**config.mk**
```make
export PLATFORM = asap7
export DESIGN_NAME = qspi_tx_shifter
export DESIGN_NICKNAME = d
export VERILOG_FILES = /design/src/rtl/qspi_pkg.sv /design/src/rtl/qspi_tx_shifter.sv
export SDC_FILE = /design/constraint.sdc
export NUM_CORES = 1
export LEC_CHECK = 0
export ABC_CLOCK_PERIOD_IN_PS = 390
export BUFFER_PORTS_ARGS = -buffer_cell BUFx2_ASAP7_75t_R
export CORE_MARGIN = 0.75
export CORE_UTILIZATION = 58
export CORNER = BC
export DETAILED_ROUTE_END_ITERATION = 7
export PLACE_DENSITY = 0.93
export SYNTH_ARGS = -nofsm -noshare
export SYNTH_HDL_FRONTEND = slang
export SYNTH_SLANG_ARGS = --single-unit
export TNS_END_PERCENT = 30
```
**constraint.sdc**
```tcl
# times in ps, capacitances in fF
create_clock -name clk -period 390 [get_ports clk]
set_input_delay 117 -clock clk [delete_from_list [all_inputs] [get_ports clk]]
set_output_delay 117 -clock clk [all_outputs]
set_load 1 [all_outputs]
```
**src/rtl/qspi_pkg.sv**
```systemverilog
// Shared QSPI TX definitions: lane-mode encodings, controller states, FIFO width
// and small per-mode helpers used by the shifter.
package qspi_pkg;

    localparam int FIFO_DW = 32;

    typedef enum logic [1:0] {
        LANE_X1   = 2'd0,
        LANE_X2   = 2'd1,
        LANE_X4   = 2'd2,
        LANE_RSVD = 2'd3
    } lane_mode_e;

    typedef enum logic [2:0] {
        IDLE      = 3'd0,
        FETCH     = 3'd1,
        WAIT_DATA = 3'd2,
        SHIFT     = 3'd3,
        DONE      = 3'd4
    } state_e;

    // Bits moved per shift tick.
    function automatic logic [2:0] unit_bits(lane_mode_e m);
        case (m)
            LANE_X2: return 3'd2;
            LANE_X4: return 3'd4;
            default: return 3'd1;
        endcase
    endfunction

    // Index of the last unit within one byte.
    function automatic logic [2:0] last_unit(lane_mode_e m);
        case (m)
            LANE_X2: return 3'd3;
            LANE_X4: return 3'd1;
            default: return 3'd7;
        endcase
    endfunction

    function automatic logic [3:0] lane_oe(lane_mode_e m);
        case (m)
            LANE_X2: return 4'b0011;
            LANE_X4: return 4'b1111;
            default: return 4'b0001;
        endcase
    endfunction

endpackage

```
**src/rtl/qspi_tx_shifter.sv**
```systemverilog
// QSPI transmit shifter: pops 32-bit words from the TX FIFO and shifts bytes out
// LSB-byte first, MSB-first per byte, on x1/x2/x4 lanes. Option: QSPI_TX_UNDERRUN_ABORT_EN.
module qspi_tx_shifter
    import qspi_pkg::*;
#(
    parameter int CNT_W = 16
) (
    input  logic               clk,
    input  logic               resetn,
    input  logic               start_i,
    input  logic [CNT_W-1:0]   byte_count_i,
    input  logic [1:0]         lane_mode_i,
    input  logic               shift_tick_i,
    output logic               fifo_rd_en_o,
    input  logic [FIFO_DW-1:0] fifo_rd_data_i,
    input  logic               fifo_empty_i,
    output logic [3:0]         io_o,
    output logic [3:0]         io_oe_o,
    output logic               busy_o,
    output logic               done_o,
    output logic               underrun_o
);

    state_e             state_q, state_d;
    logic [CNT_W-1:0]   cnt_q, cnt_d, cnt_dec;
    lane_mode_e         mode_q, mode_d, mode_in;
    logic [FIFO_DW-1:0] sreg_q, sreg_d;
    logic [1:0]         byte_q, byte_d;
    logic [2:0]         unit_q, unit_d;
    logic               started_q, started_d;
    logic               byte_end;

    assign mode_in  = (lane_mode_i == LANE_RSVD) ? LANE_X1 : lane_mode_e'(lane_mode_i);
    assign byte_end = (unit_q == last_unit(mode_q));
    assign cnt_dec  = cnt_q - 1'b1;

    always_ff @(posedge clk or negedge resetn) begin
        if (!resetn) state_q <= IDLE;
        else         state_q <= state_d;
    end

    always_comb begin
        state_d = state_q;
        case (state_q)
            IDLE:      if (start_i) state_d = (byte_count_i != '0) ? FETCH : DONE;
            FETCH: begin
                if (!fifo_empty_i) state_d = WAIT_DATA;
`ifdef QSPI_TX_UNDERRUN_ABORT_EN
                else               state_d = DONE;
`endif
            end
            WAIT_DATA: state_d = SHIFT;
            SHIFT: begin
                if (shift_tick_i && byte_end) begin
                    if (cnt_dec == '0)       state_d = DONE;
                    else if (byte_q == 2'd3) state_d = FETCH;
                end
            end
            DONE:      state_d = IDLE;
            default:   state_d = IDLE;
        endcase
    end

    always_comb begin
        fifo_rd_en_o = 1'b0;
        io_o         = '0;
        io_oe_o      = '0;
        busy_o       = (state_q != IDLE);
        done_o       = 1'b0;
        case (state_q)
            FETCH: begin
                fifo_rd_en_o = !fifo_empty_i;
                if (started_q) io_oe_o = lane_oe(mode_q);
            end
            WAIT_DATA: if (started_q) io_oe_o = lane_oe(mode_q);
            SHIFT: begin
                io_oe_o = lane_oe(mode_q);
                case (mode_q)
                    LANE_X2: io_o = {2'b00, sreg_q[7:6]};
                    LANE_X4: io_o = sreg_q[7:4];
                    default: io_o = {3'b000, sreg_q[7]};
                endcase
            end
            DONE:    done_o = 1'b1;
            default: ;
        endcase
    end

    // The current byte always sits in sreg_q[7:0]; finished bytes are dropped
    // by a right shift so the next byte lands in place.
    always_comb begin
        cnt_d     = cnt_q;
        mode_d    = mode_q;
        sreg_d    = sreg_q;
        byte_d    = byte_q;
        unit_d    = unit_q;
        started_d = started_q;
        case (state_q)
            IDLE: begin
                started_d = 1'b0;
                if (start_i) begin
                    cnt_d  = byte_count_i;
                    mode_d = mode_in;
                end
            end
            FETCH: begin
                byte_d = '0;
                unit_d = '0;
            end
            WAIT_DATA: sreg_d = fifo_rd_data_i;
            SHIFT: begin
                started_d = 1'b1;
                if (shift_tick_i) begin
                    if (byte_end) begin
                        cnt_d  = cnt_dec;
                        unit_d = '0;
                        byte_d = byte_q + 2'd1;
                        sreg_d = {8'h00, sreg_q[FIFO_DW-1:8]};
                    end else begin
                        unit_d      = unit_q + 3'd1;
                        sreg_d[7:0] = sreg_q[7:0] << unit_bits(mode_q);
                    end
                end
            end
            default: ;
        endcase
    end

    always_ff @(posedge clk or negedge resetn) begin
        if (!resetn) begin
            cnt_q     <= '0;
            mode_q    <= LANE_X1;
            sreg_q    <= '0;
            byte_q    <= '0;
            unit_q    <= '0;
            started_q <= 1'b0;
        end else begin
            cnt_q     <= cnt_d;
            mode_q    <= mode_d;
            sreg_q    <= sreg_d;
            byte_q    <= byte_d;
            unit_q    <= unit_d;
            started_q <= started_d;
        end
    end

`ifdef QSPI_TX_UNDERRUN_ABORT_EN
    logic under_q, under_d;

    always_comb begin
        under_d = under_q;
        if (state_q == IDLE && start_i)          under_d = 1'b0;
        else if (state_q == FETCH && fifo_empty_i) under_d = 1'b1;
    end

    always_ff @(posedge clk or negedge resetn) begin
        if (!resetn) under_q <= 1'b0;
        else         under_q <= under_d;
    end

    assign underrun_o = under_q;
`else
    assign underrun_o = 1'b0;
`endif

endmodule
```
==> results.cfg, run 1 <==
[cts]
cts_buffers = 9
clkSlewWorstSetupHoldPaths_ps = 22
cts_tree = done
cts_hold_buf = 0
cts_root_buffer = BUFx2
clockBufferDepth = 2
cts.sinks = 59
clkLatencyLatePin_ps = 44
cts-htree-levels = 3

[drt]
vias = 4520
postRouteWirelength_um = 1175
drcViolationCount = 0
wire_per_inst_um = 1.839
routed-wl-m3_um = 610
ant_nets = 0
m2Wirelength_um = 386
drt-initial-drc-count = 143
firstDrtPassIters = 3
wl_m4_um = 145
avgViaCountPerCell = 7.074

[setup_path]
worst-path-max-fanout = 4
cp_common_cell = AND4x2
cp.required_ps = 273
endpoint_kind = output port
cp_num_buf_inv = 1
worst_ep_arrival_time_ps = 273
crit_family = simple AND/OR/NAND/NOR gates
max_stage_delay_ps = 46
crit_chain = AND4x2, AND4x2, XNOR2x2, OR5x1, AOI221x1, AND3x2, BUFx3
cp-startpoint = cnt_q[3]
regToRegStartpoint = state_q[2]
start_kind = flip-flop
path_class = reg2out
slowest_stage = DFFASRHQNx1

[grt]
grt_use_total_pct = 11.00
grt_pass1_wl_um = 1926
grt_pass1_vias = 4254
grt.overflow.total = 0
grt_max_degree = 60

[timing]
finalMaxSlewViolations = 0
rsz0062_at_grt = true
fmax_mhz = 2567
skew_ps = 3.323
tightest_slew_ps = 207.0
hold_viol = 0
setup_violations = 0
min_period_over_period_pct = 99.89
fin_crit_ps = 389.6
maxSlewHeadroom_pct = 35.31

[place]
io_buffers = 65
gp_congestion = 0.5547
dp_hpwl_um = 857.5
dp.cells = 610

[final_layout]
drive_gt1_share_pct = 38.45
layout.cells.non_filler = 639
multiInputGateArea_um2 = 31.16
seq_area_um2 = 22.37
nFillCells = 468
nNetsFinal = 618
area.growth.synth_to_final_pct = 19.77
diodes = 0

[die]
die_width_um = 11.45
die_h_um = 11.45
ios = 67
die_area_um2 = 131.1
num_rows = 36
start_util_pct = 59.48
core_area_um2 = 96.58

[pwr]
p_comb_share_pct = 59.4
switching_share_pct = 40.70
power_leakage_nw = 35.26
peakVddDrop_mv = 8.555
p_switching_mw = 0.6362
clock_power_share_pct = 10.1
power.total_mw = 1.563
powerDensity_nw_per_um2 = 22720
internal_power_mw = 0.9268
seq_power_share_pct = 30.5

[synthesis]
async_flop_share_pct = 100.0
synth_warnings = 1
synth_cells = 431
ys_seq_elements = 59
syn_area_um2 = 57.45
seq_area_frac_synth_pct = 38.93
yosys_most_used_dff = DFFASRHQNx1
syn-mean-instance-area_um2 = 0.1333
ys_types = 41

[min_path]
hp-class = reg2reg
holdCritStartpoint = cnt_q[15]

[outcome]
outcome = finished clean

[run]
max_cap_violations = 0
cell families (layout without fill, tap and decap cells):
logic type	Yosys count	count (layout)	share of synthesized area, %
buffers and inverters	71	149	7.259
other	2	60	0.1523
adders and majority gates	1	1	0.2284
AOI/OAI and AO/OA	151	151	28.50
and+or+nand+nor	138	138	22.41
DFF	59	59	38.93
xor gates and xnor gates	9	9	2.513
flip-flops by register name, summed over array words and instances, names as in the netlist:
name	flops
sreg_q	32
cnt_q	16
state_q	3
unit_q	3
byte_q	2
mode_q	2
started_q	1
per-layer routing:
metal | vias to the layer above | share of wire [%] | global-route usage (%)
M2 | 2423 | 33 | 24.51
M6 | 0 | 0 | 0
M4 | 40 | 12 | 2.496
M3 | 348 | 52 | 23.48
M1 | 1709 | - | -
M7 | - | 0 | 0
M5 | 0 | 2.7 | 3.026
cells in the mapped netlist, drive strengths merged, types with 2 or more instances:
cell type	number	area (um^2)
AOI22	6	0.8748
XNOR2	6	0.9623
AOI21	16	1.866
NAND2	31	2.712
AO21	52	4.578
OR4	5	0.5103
NAND3	2	0.3208
AND5	2	0.4082
DFFASRHQN	59	22.37
OAI22	3	0.4374
AO32	2	0.2333
OA211	24	2.799
AND4	9	0.9623
NOR2	17	1.487
INV	40	1.750
AOI211	2	0.3499
XOR2	3	0.4811
OA21	30	3.062
OR2	9	0.7873
OR5	3	0.3499
AND3	27	2.377
OR3	10	0.8748
AND2	22	1.925
BUF	31	2.420
OAI21	11	1.283
cell type report:
cell class,count,area share [%]
tap,72,3.051
inverter,40,2.543
timing repair buffer,94,10.68
clock buffer,14,2.013
multi-input combinational,299,45.29
sequential,59,32.51
tie,60,3.814
clock inverter,1,0.1060
through the flow:
step	TNS, ps	setup WS (ps)	utilization (%)	instance area [um^2]	hold slack (ps)
3_5_place_dp	0	18.76	68.06	65.73	39.57
4_1_cts	0	0.1419	70.68	68.26	40.58
3_3_place_gp	0	23.62	68.06	65.73	38.02
5_1_grt	-6.155	-6.155	71.24	68.80	42.53
2_1_floorplan	0	34.40	-	59.98	37.25
6_report	0	0.4255	71.24	68.80	40.65
timing repair:
action	CTS	global route
endpoints found under the setup margin	1	1
endpoints found under the hold margin	0	0
pin swaps	2	5
resized for setup	2	5
setup buffers	12	2
power by group through the flow:
stage          Sequential (mW)  Clock [mW]  Combinational, mW
6_report                 0.477       0.158              0.928
5_1_grt                  0.484       0.166              0.966
4_1_cts                  0.475       0.158              0.915
3_5_place_dp             0.493           0              0.865
3_3_place_gp             0.489           0              0.850
2_1_floorplan            0.490           0              0.762
layout by cell type (no fill, tap or decap), types with 17 or more instances in the layout:
| master | count |
|---|---|
| BUFx2 | 75 |
| DFFASRHQNx1 | 59 |
| TIEHIx1 | 59 |
| AO21x1 | 50 |
| INVx1 | 40 |
| NAND2x1 | 31 |
| OA21x2 | 30 |
| BUFx3 | 29 |
| AND3x1 | 24 |
| OA211x2 | 24 |
| AND2x2 | 22 |
| NOR2x1 | 17 |
worst paths after layout:
kind / cells past startpoint / slack (ps) / end
worst max-delay path: 7 / 0.4 / fifo_rd_en_o
worst min-delay path: 1 / 41 / cnt_q[15]
worst max register to register: 6 / 93 / cnt_q[1]
worst min register to register: 1 / 41 / cnt_q[15]
max in group asynchronous: 1 / 241 / unit_q[0]
min in group asynchronous: 1 / 101 / cnt_q[3]
Note: power is estimated with default switching activity, not from simulation.
==> inputs of run 2 (changes only) <==
--- a/config.mk
+++ b/config.mk
@@ -5,13 +5,14 @@
 export SDC_FILE = /design/constraint.sdc
 export NUM_CORES = 1
 export LEC_CHECK = 0
+export ABC_AREA = 1
 export ABC_CLOCK_PERIOD_IN_PS = 390
 export BUFFER_PORTS_ARGS = -buffer_cell BUFx2_ASAP7_75t_R
 export CORE_MARGIN = 0.75
-export CORE_UTILIZATION = 58
+export CORE_UTILIZATION = 59
 export CORNER = BC
 export DETAILED_ROUTE_END_ITERATION = 7
-export PLACE_DENSITY = 0.93
+export PLACE_DENSITY = 0.94
 export SYNTH_ARGS = -nofsm -noshare
 export SYNTH_HDL_FRONTEND = slang
 export SYNTH_SLANG_ARGS = --single-unit
==> results.cfg, run 2 <==
[cts]
cts_root_buffer = BUFx2
cts_resized = 0
clockBufferDepth = 2
cts.sinks = 59
cts_hold_buf = 0
cts-htree-levels = 3
cts_buffers = 9
clkLatencyLatePin_ps = 47
postCtsSetupRepairBufs = 0
cts_tree = done
clkSlewWorstSetupHoldPaths_ps = 24

[synthesis]
synth.area.top_cells = DFFASRHQNx1, AO21x1, NOR2x1
synth.largest_area_cell = DFFASRHQNx1
seq_area_frac_synth_pct = 35.98
async_flop_share_pct = 100.0
syn_area_um2 = 62.16
syn-mean-instance-area_um2 = 0.1253
netlist.area_leader.share_pct = 35.98
yosys_most_used_dff = DFFASRHQNx1
ys_top_cells_by_count = AO21x1, NOR2x1, DFFASRHQNx1, INVx1, NAND2x1
yosysMostFrequentCell = AO21x1
ys_seq_elements = 59
synth_warnings = 1
ys_types = 37
synth_cells = 496

[grt]
grt_pass1_vias = 4507
grt_use_total_pct = 11.63
grt_max_degree = 60
grt_pass1_wl_um = 2083
grt.overflow.total = 0

[die]
core_area_um2 = 102.0
die_width_um = 11.76
die_area_um2 = 138.4
start_util_pct = 60.96
die_h_um = 11.76
num_rows = 37
ios = 67

[final_layout]
layout_common_cells = AO21x1, BUFx2, NOR2x1
largest_register = sreg_q
layout_commonest_cell = AO21x1
nNetsFinal = 662
largest_register_ffs = 32
seq_area_um2 = 22.37
multiInputGateArea_um2 = 34.51
top_regs = sreg_q x32, cnt_q x16
nFillCells = 500
diodes = 0
drive_gt1_share_pct = 22.71
area.growth.synth_to_final_pct = 14.71

[setup_path]
worst-path-max-fanout = 22
r2r_cells = 7
start_kind = flip-flop
worst_ep_arrival_time_ps = 239
rr_endpoint = sreg_q[7]
cp.required_ps = 273
r2r_slack_ps = 86
regToRegStartpoint = state_q[1]
endpoint_kind = output port
path_class = reg2out

[timing]
min_period_over_period_pct = 91.33
fmax_mhz = 2807
finalMaxSlewViolations = 0
maxSlewHeadroom_pct = 27.84
tightest_slew_ps = 230.9
fin_crit_ps = 356.2
hold_viol = 0
rsz0062_at_grt = false
skew_ps = 4.776
setup_violations = 0
finalSetupTns_ps = 0

[min_path]
hold_path_depth = 1
holdCritStartpoint = sreg_q[6]
hp-class = reg2reg
whs_endpoint = sreg_q[6]

[drt]
vias = 4870
wire_per_inst_um = 1.866
drt-initial-drc-count = 88
avgViaCountPerCell = 7.099
drcViolationCount = 0
postRouteWirelength_um = 1280
firstDrtPassIters = 4
ant_nets = 0

[pwr]
peakVddDrop_mv = 6.851
power_leakage_nw = 37.37
power.total_mw = 1.425
powerDensity_nw_per_um2 = 19990

[run]
max_cap_violations = 0

[place]
gp_congestion = 0.5951
dp_hpwl_um = 970.4
io_buffers = 65

[outcome]
outcome = finished clean
[run 2: how the worst max path moves through the flow]
| stage | end | slack [ps] | from |
|---|---|---|---|
| floorplan | io_oe_o[3] | 104 | state_q[1] |
| global placement | io_oe_o[3] | 95 | state_q[1] |
| detailed placement | io_oe_o[3] | 91 | state_q[1] |
| CTS | io_oe_o[3] | 38 | state_q[1] |
| global route | io_oe_o[2] | 25 | state_q[1] |
| finish | io_oe_o[3] | 34 | state_q[1] |
[run 2: per-stage QoR]
step | cells | util, % | area, um^2 | worst slack [ps] | hold WS, ps
after global routing | 686 | 69.93 | 71.30 | 24.52 | 40.87
final | 686 | 69.93 | 71.30 | 33.80 | 40.48
after global placement | 670 | 68.25 | 69.59 | 94.88 | 39.66
after CTS | 686 | 69.93 | 71.30 | 37.50 | 40.25
after floorplan | 554 | - | 64.69 | 104.3 | 38.29
after detailed placement | 670 | 68.25 | 69.59 | 90.83 | 40.03
[run 2: power by group]
group	switching (mW)	internal, mW
sequential	0.106	0.312
clock	0.0940	0.0895
combinational	0.463	0.360
[run 2: critical path: stages (launching register included)]
cell and delay, ps:
DFFASRHQNx1 64, INVx1 17, AND3x2 52, AO21x1 24
AND2x2 17, BUFx2 14
[run 2: cell type report]
| class | count | area share, % |
|---|---|---|
| multi-input cells | 347 | 48.40 |
| inverters | 61 | 3.906 |
| clock inverters | 4 | 0.4908 |
| repair buffers | 69 | 7.219 |
| clock buffers | 12 | 1.902 |
| tie cells | 60 | 3.681 |
| well taps | 74 | 3.027 |
| flip-flops and latches | 59 | 31.37 |
[run 2: routing by layer]
metal / GRT usage [%] / wire [um] / vias up
M7: 0 / 0 / -
M6: 0 / 0 / 0
M5: 3.488 / 54 / 0
M4: 3.247 / 141 / 65
M3: 25.04 / 674 / 391
M2: 24.96 / 409 / 2618
M1: - / - / 1796
[run 2: kinds of logic after synthesis]
family | Yosys count | synth area share, %
AO/OA/AOI/OAI | 145 | 23.65
other | 2 | 0.1407
AND/OR/NAND/NOR | 196 | 30.33
flip-flops | 59 | 35.98
XOR/XNOR | 6 | 1.548
buffers and inverters | 88 | 8.351
==> inputs of run 3 (changes only) <==
--- a/config.mk
+++ b/config.mk
@@ -8,6 +8,7 @@
 export ABC_AREA = 1
 export ABC_CLOCK_PERIOD_IN_PS = 390
 export BUFFER_PORTS_ARGS = -buffer_cell BUFx2_ASAP7_75t_R
+export CORE_ASPECT_RATIO = 1.2
 export CORE_MARGIN = 0.75
 export CORE_UTILIZATION = 59
 export CORNER = BC
==> results.cfg, run 3 (synthesized netlist as in run 2, its figures left out) <==
[grt]
grt_pass1_wl_um = 2017
grt_max_degree = 60
grt_use_total_pct = 11.09
grt_pass1_vias = 4502
grt.overflow.total = 0

[die]
num_rows = 41
start_util_pct = 60.10
die_width_um = 10.87
ios = 67
core_area_um2 = 103.4
die_area_um2 = 138.5
die_h_um = 12.74

[pwr]
p_switching_mw = 0.6546
clock_power_share_pct = 13.1
powerDensity_nw_per_um2 = 19950
seq_power_share_pct = 29.3
internal_power_mw = 0.7729
power_leakage_nw = 37.43
peakVddDrop_mv = 6.988
switching_share_pct = 45.85
p_comb_share_pct = 57.6

[cts]
clockBufferDepth = 2
cts_hold_buf = 0
postCtsSetupRepairBufs = 0
cts_buffers = 9
cts.sinks = 59
cts_resized = 0
cts-htree-levels = 3
cts_root_buffer = BUFx4
clkLatencyLatePin_ps = 46
cts_tree = done
clkSlewWorstSetupHoldPaths_ps = 17

[final_layout]
final_core_util_pct = 69.21
nNetsFinal = 662
layout_common_cells = AO21x1, NOR2x1, BUFx2
final_cell_area_um2 = 71.57
top_regs = sreg_q x32, cnt_q x16
largest_register = sreg_q
drive_gt1_share_pct = 22.59
layout_commonest_cell = AO21x1
diodes = 0
area.growth.synth_to_final_pct = 15.15
largest_register_ffs = 32
nFillCells = 508

[place]
dp_hpwl_um = 950.3
place_area_um2 = 69.82
io_buffers = 65
gp_congestion = 0.5723
dp_worst_setup_slack_ps = 88.82

[drt]
postRouteWirelength_um = 1247
wire_per_inst_um = 1.799
avgViaCountPerCell = 6.883
drt-initial-drc-count = 125
drcViolationCount = 0
firstDrtPassIters = 4
ant_nets = 0
vias = 4770

[min_path]
hp-class = reg2reg

[timing]
skew_ps = 3.299
min_period_over_period_pct = 90.37
setup_violations = 0
fmax_mhz = 2837
finalMaxSlewViolations = 0
fin_crit_ps = 352.5
finalSetupTns_ps = 0
hold_viol = 0
layout_setup_ws_ps = 37.54
maxSlewHeadroom_pct = 35.31
rsz0062_at_grt = false
tightest_slew_ps = 207.0

[setup_path]
endpoint_kind = output port
start_kind = flip-flop
worst-path-max-fanout = 22
path_class = reg2out
cp.required_ps = 273
worst_ep_arrival_time_ps = 235

[outcome]
outcome = finished clean

[run]
max_cap_violations = 0
## run 3: changes by cell type in the layout (fill, tap and decap cells not counted), sizes merged
cell / delta
INV: -1
## run 3: power groups by stage
stage                     Clock, mW  Combinational [mW]  Sequential [mW]
after floorplan                   0               0.795            0.383
after global placement            0               0.799            0.420
after detailed placement          0               0.812            0.423
after CTS                     0.187               0.816            0.418
after global routing          0.195               0.853            0.424
final                         0.187               0.822            0.419
## run 3: worst max-delay path: stages, from the launching register on
cell and delay (ps):
DFFASRHQNx1 62, INVx1 17, AND3x2 53, AO21x1 24, AND2x2 16, BUFx2 13
## run 3: path summary, 6_finish.rpt
path,cells after the start,slack (ps),start,to
worst max-delay path,5,38,state_q[1],io_oe_o[3]
worst min-delay path,1,40,sreg_q[2],sreg_q[2]
worst max register to register,8,82,state_q[1],sreg_q[9]
worst min register to register,1,40,sreg_q[2],sreg_q[2]
max in group asynchronous,1,242,resetn,cnt_q[0]
min in group asynchronous,1,104,resetn,sreg_q[25]
## run 3: layer usage
| layer | global-route usage [%] | wire length, um |
|---|---|---|
| M6 | 0 | 0 |
| M3 | 25.39 | 680 |
| M2 | 22.34 | 395 |
| M4 | 2.629 | 128 |
| M5 | 3.314 | 43 |
| M7 | 0 | 0 |
## run 3: area by class of cell
| type | instances | area [um^2] | share of cell area (%) |
|---|---|---|---|
| Multi-Input combinational cell | 347 | 34.51 | 48.22 |
| Sequential cell | 59 | 22.37 | 31.25 |
| Timing Repair Buffer | 69 | 5.147 | 7.191 |
| Inverter | 61 | 2.785 | 3.891 |
| Tie cell | 60 | 2.624 | 3.667 |
| Tap cell | 82 | 2.391 | 3.341 |
| Clock buffer | 12 | 1.502 | 2.098 |
| Clock inverter | 3 | 0.2479 | 0.3463 |
## run 3: through the flow
step | cells | hold slack [ps] | total power, mW
after floorplan | 554 | 38.29 | 1.179
after detailed placement | 678 | 39.58 | 1.235
final | 693 | 40.18 | 1.428
after global placement | 678 | 39.67 | 1.218
after global routing | 693 | 41.13 | 1.471
after CTS | 693 | 40.09 | 1.421
